--- config.mk ---
export PLATFORM = asap7
export DESIGN_NAME = alarm_seq
export DESIGN_NICKNAME = d
export VERILOG_FILES = /design/src/rtl/alarm_seq.sv
export SDC_FILE = /design/constraint.sdc
export NUM_CORES = 1
export LEC_CHECK = 0
export CORE_MARGIN = 1
export CORE_UTILIZATION = 50
export CORNER = TC
export DETAILED_ROUTE_END_ITERATION = 12
export DONT_BUFFER_PORTS = 1
export MAX_ROUTING_LAYER = M5
export PLACE_DENSITY = 0.68
export SYNTH_ARGS = -nofsm -noshare
export SYNTH_HDL_FRONTEND = slang
export SYNTH_SLANG_ARGS = --single-unit
--- constraint.sdc ---
# times in ps, capacitances in fF
create_clock -name clock -period 1480 [get_ports clock]
set_input_delay 222 -clock clock [delete_from_list [all_inputs] [get_ports clock]]
set_output_delay 222 -clock clock [all_outputs]
set_load 2 [all_outputs]
--- src/rtl/alarm_seq.sv ---
// Pattern-driven alarm sequencer: plays a stored table of {light, beat} steps,
// with repeat count, snooze pause and stop abort. All outputs are registered.
module alarm_seq #(
   parameter int BEAT_W     = 12,
   parameter int DEPTH      = 16,
   parameter int STEP_DIV   = 1,
   parameter int SNOOZE_CYC = 64,
   localparam int AW        = $clog2(DEPTH)
) (
   input  logic              clock,
   input  logic              reset,
   input  logic              start,
   input  logic              stop,
   input  logic              snooze,
   input  logic              cfg_we,
   input  logic [AW-1:0]     cfg_addr,
   input  logic [BEAT_W:0]   cfg_data,
   input  logic [AW-1:0]     cfg_len,
   input  logic [7:0]        cfg_repeat,
   output logic              light,
   output logic [BEAT_W-1:0] beat,
   output logic              busy,
   output logic              done
);

   localparam int DW = (STEP_DIV > 1) ? $clog2(STEP_DIV) : 1;
   localparam int SW = $clog2(SNOOZE_CYC + 1);

   localparam logic [1:0] S_IDLE   = 2'd0;
   localparam logic [1:0] S_PLAY   = 2'd1;
   localparam logic [1:0] S_SNOOZE = 2'd2;

   logic [1:0]        state_q, state_d;
   logic [AW-1:0]     step_q, step_d;
   logic [7:0]        pass_q, pass_d;
   logic [DW-1:0]     div_q, div_d;
   logic [SW-1:0]     snz_q, snz_d;
   logic [AW-1:0]     len_q, len_d;
   logic [7:0]        rep_q, rep_d;
   logic              light_q, light_d;
   logic [BEAT_W-1:0] beat_q, beat_d;
   logic              busy_q, busy_d;
   logic              done_q, done_d;

   logic [BEAT_W:0]   mem_q [DEPTH];
   logic [DEPTH-1:0]  wr_sel;
   logic              load_en;
   logic [AW-1:0]     load_idx;

   // Pattern memory: per-entry write decode, cleared on reset.
   for (genvar gi = 0; gi < DEPTH; gi++) begin : g_wsel
      assign wr_sel[gi] = cfg_we && (cfg_addr == AW'(gi));
   end

   always_ff @(posedge clock or posedge reset) begin
      if (reset) begin
         for (int i = 0; i < DEPTH; i++) begin
            mem_q[i] <= '0;
         end
      end else begin
         for (int i = 0; i < DEPTH; i++) begin
            if (wr_sel[i]) begin
               mem_q[i] <= cfg_data;
            end
         end
      end
   end

   always_comb begin
      state_d  = state_q;
      step_d   = step_q;
      pass_d   = pass_q;
      div_d    = div_q;
      snz_d    = snz_q;
      len_d    = len_q;
      rep_d    = rep_q;
      done_d   = 1'b0;
      load_en  = 1'b0;
      load_idx = '0;

      case (state_q)
         S_IDLE: begin
            if (start && !stop) begin
               state_d = S_PLAY;
               step_d  = '0;
               pass_d  = '0;
               div_d   = '0;
               len_d   = cfg_len;
               rep_d   = cfg_repeat;
               load_en = 1'b1;
            end
         end
         S_PLAY: begin
            if (stop) begin
               state_d = S_IDLE;
            end else if (snooze) begin
               state_d = S_SNOOZE;
               snz_d   = SW'(SNOOZE_CYC);
            end else if (div_q == DW'(STEP_DIV - 1)) begin
               div_d = '0;
               if (step_q == len_q) begin
                  pass_d = pass_q + 8'd1;
                  if ((rep_q != 8'd0) && (pass_d == rep_q)) begin
                     state_d = S_IDLE;
                     done_d  = 1'b1;
                  end else begin
                     step_d  = '0;
                     load_en = 1'b1;
                  end
               end else begin
                  step_d   = step_q + AW'(1);
                  load_en  = 1'b1;
                  load_idx = step_q + AW'(1);
               end
            end else begin
               div_d = div_q + DW'(1);
            end
         end
         S_SNOOZE: begin
            if (stop) begin
               state_d = S_IDLE;
            end else if (snz_q == SW'(1)) begin
               // Resume from the top of the pattern; pass count is kept.
               state_d = S_PLAY;
               step_d  = '0;
               div_d   = '0;
               load_en = 1'b1;
            end else begin
               snz_d = snz_q - SW'(1);
            end
         end
         default: begin
            state_d = S_IDLE;
         end
      endcase

      // Outputs follow the next state; entries are only sampled at step loads.
      light_d = light_q;
      beat_d  = beat_q;
      busy_d  = 1'b0;
      if (state_d == S_PLAY) begin
         busy_d = 1'b1;
         if (load_en) begin
            {light_d, beat_d} = mem_q[load_idx];
         end
      end else if (state_d == S_SNOOZE) begin
         busy_d  = 1'b1;
         light_d = 1'b0;
         beat_d  = '0;
      end else begin
         light_d = 1'b0;
         beat_d  = '0;
      end
   end

   always_ff @(posedge clock or posedge reset) begin
      if (reset) begin
         state_q <= S_IDLE;
         step_q  <= '0;
         pass_q  <= '0;
         div_q   <= '0;
         snz_q   <= '0;
         len_q   <= '0;
         rep_q   <= '0;
         light_q <= 1'b0;
         beat_q  <= '0;
         busy_q  <= 1'b0;
         done_q  <= 1'b0;
      end else begin
         state_q <= state_d;
         step_q  <= step_d;
         pass_q  <= pass_d;
         div_q   <= div_d;
         snz_q   <= snz_d;
         len_q   <= len_d;
         rep_q   <= rep_d;
         light_q <= light_d;
         beat_q  <= beat_d;
         busy_q  <= busy_d;
         done_q  <= done_d;
      end
   end

   assign light = light_q;
   assign beat  = beat_q;
   assign busy  = busy_q;
   assign done  = done_q;

endmodule

==> results.json, run 1 <==
{
  "hp-start": "mem_q[115]",
  "min_to": "mem_q[115]",
  "vdd_drop_max_mv": 0.869,
  "rows": 72,
  "fin_nets": 1490,
  "wl_m3_um": 2130,
  "synth_cells": 1261,
  "vias_per_cell": 7.83,
  "port_buffers": 0,
  "final_cell_area_um2": 211,
  "htree_levels": 1,
  "power.internal_uw": 428,
  "clk_pin_slew_worst_paths_ps": 15,
  "failed_checks": "max-slew violations",
  "clkPwrFrac": 0.291,
  "fin_ws_ps": 880,
  "max_freq_mhz": 1670,
  "drt-m2-wl_um": 1530,
  "period_minus_slack_ps": 600,
  "hold_slack_ps": 68.9,
  "cts_setup_buffers": 0,
  "first_pass_iters": 5,
  "async_flop_share": 1.00,
  "syn_to_final_growth_pct": 8.66,
  "drive_gt1_frac": 0.268,
  "antenna_cells": 0,
  "finalHoldViolations": 0,
  "die_area_um2": 471,
  "coreArea_um2": 382,
  "hold_buffers": 0,
  "reg2reg_setup_slack_ps": 880,
  "place.gp.congestion": 0.599,
  "hold_path.class": "register to register",
  "r2r_start": "step_q[0]",
  "final-max-slew-violation-count": 93,
  "relSlewSlack": -0.314,
  "placed_area_um2": 203,
  "via_count": 12700,
  "power_density_nw_per_um2": 2830,
  "ant_nets": 0,
  "clockRootBuffer": "BUFx4",
  "yosysUniqueCellTypes": 34,
  "reg2reg_to": "beat[2]",
  "finalCritPeriodShare": 0.406,
  "grt_pass1_wl_um": 6400,
  "dp_slack_ps": 835,
  "synthFlopType": "DFFASRHQNx1",
  "hold_depth": 2,
  "die_y_um": 21.7,
  "clock_skew_ps": 6.74,
  "grt_max_degree": 150,
  "crit_required_ps": 1557,
  "seq_area_frac_synth": 0.500,
  "p_comb_frac": 0.245,
  "critPathKind": "register to register",
  "wl_m4_um": 308,
  "maxCapViolCount": 0,
  "arrival_ps": 677,
  "p_leak_nw": 139,
  "drc": 0,
  "p_sw_uw": 168,
  "status": "complete, but fails checks",
  "grt_usage": 0.135,
  "cts_buffer_depth": 3,
  "ys_ff_latch": 256,
  "clk-insertion-delay-late_ps": 104,
  "die_width_um": 21.7,
  "synthesis.area_um2": 194,
  "worst_r2r_path_depth": 9,
  "gr-total-overflow": 0,
  "switching_share": 0.282,
  "rsz0062_at_grt": "no",
  "numCtsBuffers": 31,
  "postSynthAreaPerCell_um2": 0.154,
  "drtIter0Drc": 327,
  "start_kind": "register",
  "wl_per_cell_um": 2.51,
  "worst_pin_slew_ps": 420,
  "drt-total-wl_um": 4070,
  "synth_warnings": 1,
  "cts_tree": "done",
  "ctsResizeCount": 0,
  "grt_pass1_vias": 11600,
  "path_max_fanout": 72,
  "tns_ps": 0,
  "power_frac_seq": 0.464,
  "hpwl_um": 2520,
  "endpoint_kind": "register",
  "initial_core_util": 0.507,
  "ioPinCount": 50,
  "setup_violations": 0,
  "clock-sinks": 256
}
[cells by family (layout without fill, tap and decap cells)]
kind of cell           count (synthesis)  after routing  share of synthesized area
XOR/XNOR                              22             22                     0.0183
buffers and inverters                140            101                     0.0481
flip-flops                           256            256                      0.500
other                                  1            256                   0.000226
AO/OA/AOI/OAI                        384            384                      0.220
AND/OR/NAND/NOR                      458            458                      0.212
[metrics by stage]
step           instances   util  power, mW
2_1_floorplan       1516      -      0.415
3_3_place_gp        1566  0.530      0.424
3_5_place_dp        1566  0.530      0.425
4_1_cts             1621  0.551      0.598
5_1_grt             1621  0.551      0.615
6_report            1621  0.551      0.596
[cell type report]
class,count,area (µm²)
clock buffers,53,8.06
inverters,37,1.66
well taps,144,4.20
clock inverters,2,0.146
flip-flops and latches,256,97.0
fillers,2019,171
tie cells,256,11.2
multi-input cells,864,87.5
repair buffers,9,0.904
[worst max-delay path: stages (launching register included)]
cell	delay [ps]
DFFASRHQNx1	93
XOR2x2	40
OR4x1	63
AND5x1	113
BUFx3	97
AND2x2	49
AO21x1	22
OR3x1	29
AND4x1	22
OAI22x1	13
[power by group through the flow]
stage	clock [mW]	sequential, mW	combinational, mW
6_report	0.173	0.277	0.146
5_1_grt	0.182	0.279	0.153
4_1_cts	0.175	0.276	0.146
3_5_place_dp	0	0.280	0.145
3_3_place_gp	0	0.280	0.144
2_1_floorplan	0	0.278	0.138
[synthesized netlist by cell type (3+ instances only)]
cell type | count | area (µm²)
OR3x1 | 93 | 8.14
OR4x1 | 3 | 0.306
AND3x1 | 6 | 0.525
AND4x1 | 31 | 3.16
AO21x1 | 37 | 3.24
XOR2x2 | 11 | 1.76
AO211x2 | 3 | 0.700
OAI21x1 | 12 | 1.40
BUFx2 | 97 | 7.07
AND2x2 | 66 | 5.77
AO221x1 | 26 | 3.79
NOR2x1 | 5 | 0.437
BUFx3 | 4 | 0.350
OA21x2 | 231 | 23.6
INVx1 | 37 | 1.62
OR5x1 | 6 | 0.700
OR2x2 | 5 | 0.437
DFFASRHQNx1 | 256 | 97.0
AO22x1 | 52 | 6.82
XNOR2x2 | 9 | 1.44
OAI22x1 | 13 | 1.90
NAND2x1 | 237 | 20.7
OA211x2 | 4 | 0.467
[sequential cells by signal, summed over array words and instances (netlist names)]
name,flops
beat,12
busy,1
done,1
len_q,4
light,1
mem_q,208
pass_q,8
rep_q,8
snz_q,7
state_q,2
step_q,4
[metal layers]
layer	vias to the layer above	track usage	part of all wire
M1	4497	-	-
M7	-	-	0
M5	0	0.0170	0.023
M3	664	0.226	0.52
M4	83	0.0191	0.076
M2	7450	0.241	0.38
M6	0	-	0
[how the worst max path moves through the flow]
| stage | startpoint | to | slack [ps] | cells after the start |
|---|---|---|---|---|
| floorplan | reset | beat[0] | 552 | 1 |
| global placement | start | beat[2] | 838 | 8 |
| detailed placement | start | beat[2] | 835 | 8 |
| CTS | step_q[0] | beat[2] | 884 | 9 |
| global route | step_q[0] | beat[2] | 865 | 9 |
| finish | step_q[0] | beat[2] | 880 | 9 |
[cell usage in the layout, fill, tap and decap left out, types with 3 or more instances in the layout]
cell	n
DFFASRHQNx1	256
TIEHIx1	256
NAND2x1	237
OA21x2	231
OR3x1	93
AND2x2	66
AO22x1	52
BUFx8	39
AO21x1	37
INVx1	36
AND4x1	31
AO221x1	26
OAI22x1	13
OAI21x1	12
XOR2x2	11
BUFx2	10
XNOR2x2	9
BUFx3	8
AND3x1	6
OR5x1	6
NOR2x1	5
OR2x2	5
OA211x2	4
OR4x1	3
AO211x2	3
BUFx4	3
(Power assumes the default switching activity.)
==> run 2, diff against run 1 <==
Settings changed: PLACE_DENSITY 0.68 to 0.7.
Clock period 1480 ps to 552 ps, I/O delays scaled along.
==> results.json, run 2 (same netlist as run 1, synthesis figures left out) <==
{
  "largest_register": "mem_q",
  "drc": 0,
  "vias_per_cell": 7.75,
  "layout_common_cells": "DFFASRHQNx1, TIEHIx1, NAND2x1, OA21x2, OR3x1",
  "fin_nets": 1528,
  "start_kind": "register",
  "final_cells": 1659,
  "numCtsBuffers": 34,
  "wl_m3_um": 2190,
  "clockRootBuffer": "BUFx4",
  "path_cells": "XOR2x2 -> OR4x1 -> AND5x1 -> BUFx6f -> AND2x2 -> AO21x1 -> OR3x1 -> AND4x1 -> OAI22x1",
  "clock-sinks": 256,
  "critPathKind": "register to register",
  "status": "finished clean",
  "endpoint_kind": "register",
  "wl_per_cell_um": 2.50,
  "initial_core_util": 0.507,
  "finalPower_mw": 1.62,
  "cpPeakStageDelay_ps": 79,
  "ant_nets": 0,
  "drtIter0Drc": 350,
  "power_density_nw_per_um2": 7550,
  "arrival_ps": 545,
  "grt_pass1_wl_um": 6460,
  "maxCapViolCount": 0,
  "antenna_cells": 0,
  "dpl.cell_count": 1567,
  "finalCritPeriodShare": 0.865,
  "tns_ps": 0,
  "cts_tree": "done",
  "syn_to_final_growth_pct": 10.3,
  "coreArea_um2": 382,
  "clock_skew_ps": 6.91,
  "path_max_fanout": 104,
  "htree_levels": 2,
  "port_buffers": 0,
  "grt_pass1_vias": 11400,
  "gr-total-overflow": 0,
  "rsz0062_at_grt": "no",
  "drt-total-wl_um": 4150,
  "relSlewSlack": 0.166,
  "ioPinCount": 50,
  "p_leak_nw": 143,
  "drt-m2-wl_um": 1560,
  "final-max-slew-violation-count": 0,
  "fillers": 1931,
  "grt_max_degree": 158,
  "final_cell_area_um2": 214,
  "finalHoldViolations": 0,
  "cts_setup_buffers": 0,
  "seq_area_um2": 97.0,
  "largest_register_ffs": 208,
  "clk-insertion-delay-late_ps": 95,
  "slowest_stage": "DFFASRHQNx1",
  "placed_area_um2": 203,
  "hpwl_um": 2570,
  "rows": 72,
  "place.gp.congestion": 0.603,
  "top_layer": "M5",
  "via_count": 12900,
  "vdd_drop_max_mv": 2.10,
  "clk_pin_slew_worst_paths_ps": 15,
  "die_width_um": 21.7,
  "multi_input_area_um2": 87.5,
  "wl_m4_um": 320,
  "hold_buffers": 30,
  "die_y_um": 21.7,
  "hold_path.class": "input pin to register",
  "setup_violations": 0,
  "first_pass_iters": 4,
  "grt_usage": 0.137,
  "worst_pin_slew_ps": 267,
  "ctsResizeCount": 0,
  "drive_gt1_frac": 0.286,
  "hold_slack_ps": 11.7,
  "max_freq_mhz": 2090,
  "cts_buffer_depth": 3,
  "period_minus_slack_ps": 478,
  "die_area_um2": 471,
  "crit_required_ps": 620
}
run 2: changes by cell type in the layout (fill, tap and decap cells not counted):
cell,delta
INVx8,+1
BUFx10,-1
BUFx2,+36
BUFx6f,+5
BUFx3,-3
BUFx8,-2
BUFx4,+2
BUFx24,+1
INVx4,-1
run 2: worst paths after layout:
| check | from | to | slack [ps] | cells past startpoint |
|---|---|---|---|---|
| max reg2reg | step_q[1] | beat[3] | 74 | 9 |
| min in group asynchronous | reset | mem_q[159] | 22 | 3 |
| min reg2reg | step_q[3] | step_q[3] | 66 | 1 |
| min | cfg_repeat[3] | rep_q[3] | 12 | 2 |
| max in group asynchronous | reset | mem_q[37] | 221 | 5 |
| max | step_q[1] | beat[3] | 74 | 9 |
run 2: per-stage QoR:
step	util	setup slack (ps)
after floorplan	-	124
after global placement	0.531	98.2
after detailed placement	0.531	93.1
after CTS	0.558	85.9
after global routing	0.560	70.2
final	0.560	74.3
run 2: cell type report:
cell class / instances / area share
inverters: 37 / 0.00804
multi-input cells: 864 / 0.409
flip-flops and latches: 256 / 0.454
clock buffers: 56 / 0.0380
well taps: 144 / 0.0196
tie cells: 256 / 0.0523
clock inverters: 2 / 0.000681
repair buffers: 44 / 0.0187
run 2: critical path: cells and delay by family, from the launching register on:
family                    cells  cell delay [ps]
AOI/OAI and AO/OA             2               38
xor gates and xnor gates      1               36
buffers and inverters         1               31
DFF                           1               79
and+or+nand+nor               5              209
run 2: per-layer routing:
metal  track usage  up-vias
M1               -     4572
M2           0.248     7529
M3           0.226      667
M4          0.0203       91
M5          0.0180        0
M6               -        0
M7               -        -
run 2: where the power goes:
part | switching, mW | total [mW] | internal, mW
logic | 0.179 | 0.406 | 0.227
registers | 0.0891 | 0.741 | 0.652
clock network | 0.195 | 0.467 | 0.273
total | 0.463 | 1.62 | 1.15
==> run 3, diff against run 2 <==
Settings changed: CORE_UTILIZATION 50 to 58, PLACE_DENSITY 0.7 to 0.79.
Clock period 552 ps to 430 ps, I/O delays scaled along.
==> results.json, run 3 (same netlist as run 1, synthesis figures left out) <==
{
  "coreArea_um2": 330,
  "ioPinCount": 50,
  "syn_to_final_growth_pct": 12.3,
  "final_cell_area_um2": 218,
  "final-max-slew-violation-count": 0,
  "critPathTopFamily": "simple AND/OR/NAND/NOR gates",
  "cts_buffer_depth": 3,
  "relSlewSlack": 0.148,
  "dpl.cell_count": 1587,
  "first_pass_iters": 4,
  "grt_usage": 0.158,
  "clk-insertion-delay-late_ps": 103,
  "grt_max_degree": 66,
  "status": "finished clean",
  "start_kind": "register",
  "cp.buffers_inverters": 0,
  "rows": 67,
  "slowest_stage": "DFFASRHQNx1",
  "drive_gt1_frac": 0.308,
  "p_leak_nw": 151,
  "endpoint_kind": "register",
  "setup_violations": 0,
  "cts_setup_buffers": 0,
  "path_cells": "OR5x1 -> OR2x2 -> XNOR2x1 -> OR5x1 -> OA21x2 -> NAND3x2 -> NAND2x2 -> OAI22x1",
  "finalCritPeriodShare": 0.989,
  "drt-total-wl_um": 4150,
  "initial_core_util": 0.587,
  "die_area_um2": 411,
  "htree_levels": 1,
  "hpwl_um": 2610,
  "drtIter0Drc": 321,
  "placed_area_um2": 205,
  "use_m4": 0.0197,
  "critPathKind": "register to register",
  "finalPower_mw": 2.08,
  "use_m3": 0.266,
  "via_count": 13400,
  "maxCapViolCount": 0,
  "place.gp.congestion": 0.650,
  "grt_pass1_wl_um": 6490,
  "clock_skew_ps": 7.34,
  "cpPeakStageDelay_ps": 69,
  "path_max_fanout": 13,
  "tns_ps": 0,
  "arrival_ps": 503,
  "largest_register": "mem_q",
  "drc": 0,
  "port_buffers": 0,
  "cts_tree": "done",
  "power_density_nw_per_um2": 9560,
  "layout_common_cells": "DFFASRHQNx1, TIEHIx1, NAND2x1, OA21x2, OR3x1",
  "vdd_drop_max_mv": 3.25,
  "clockRootBuffer": "BUFx4",
  "fin_nets": 1579,
  "die_y_um": 20.3,
  "wl_per_cell_um": 2.45,
  "utilization": 0.660,
  "vias_per_cell": 7.88,
  "gr-total-overflow": 0,
  "final_cells": 1697,
  "ant_nets": 0,
  "finalHoldViolations": 0,
  "clock-sinks": 256,
  "max_freq_mhz": 2350,
  "largest_register_ffs": 208,
  "busiest_layer": "M2",
  "worst_pin_slew_ps": 273,
  "use_m2": 0.286,
  "cp_common_cell": "OR5x1",
  "grt_pass1_vias": 12200,
  "clk_pin_slew_worst_paths_ps": 16,
  "die_width_um": 20.3,
  "period_minus_slack_ps": 425,
  "antenna_cells": 0,
  "hold_path.class": "input pin to register",
  "numCtsBuffers": 31,
  "crit_required_ps": 508
}
-- run 3: cell count changes in the layout (fill, tap and decap cells not counted), sizes merged --
| cell | delta |
|---|---|
| OA211 | +2 |
| BUF | +46 |
-- run 3: layer usage --
metal  up-vias  part of all wire  routed length (µm)
M1        4677                 -                   -
M3         934              0.53                2200
M6           0                 0                   0
M2        7663              0.34                1420
M7           -                 0                   0
M4         103              0.11                 445
M5           0             0.022                  92
-- run 3: power by group --
group / switching (mW) / total (mW) / internal, mW
registers: 0.110 / 0.946 / 0.836
logic: 0.242 / 0.548 / 0.306
clock network: 0.246 / 0.588 / 0.342
-- run 3: path summary, 6_finish.rpt --
check                      startpoint          to  slack [ps]  cells after the start
max                         pass_q[2]     beat[2]           5                      8
min                              stop    snz_q[6]           7                      3
max reg2reg                 pass_q[2]     beat[2]           5                      8
min reg2reg                 step_q[3]   step_q[3]          67                      1
max in group asynchronous       reset  mem_q[190]         331                      5
min in group asynchronous       reset    snz_q[0]           7                      4
-- run 3: worst reg2reg max path: stages (launching register included) --
cell and delay (ps):
DFFASRHQNx1 69, OR5x1 58, OR2x2 36, XNOR2x1 25
OR5x1 66, OA21x2 54, NAND3x2 28, NAND2x2 37
OAI22x1 29
-- run 3: final cells by class --
class,instances,area [µm²]
repair buffers,96,8.33
clock buffers,50,7.80
fillers,1654,112
tie cells,256,11.2
clock inverters,2,0.146
multi-input cells,866,87.7
well taps,134,3.91
flip-flops and latches,256,97.0
inverters,37,1.69
-- run 3: timing repair --
| item | 4_1_cts | 5_1_grt |
|---|---|---|
| hold buffers | 56 | 0 |
| hold endpoints to repair | 302 | 0 |
| endpoints found under the setup margin | 0 | 13 |
-- run 3: stage by stage --
stage	hold slack, ps	setup slack (ps)
after detailed placement	67.9	9.07
final	6.52	4.59
after CTS	4.28	5.95
after global routing	1.92	-0.574
after global placement	67.0	12.7
after floorplan	63.2	4.44
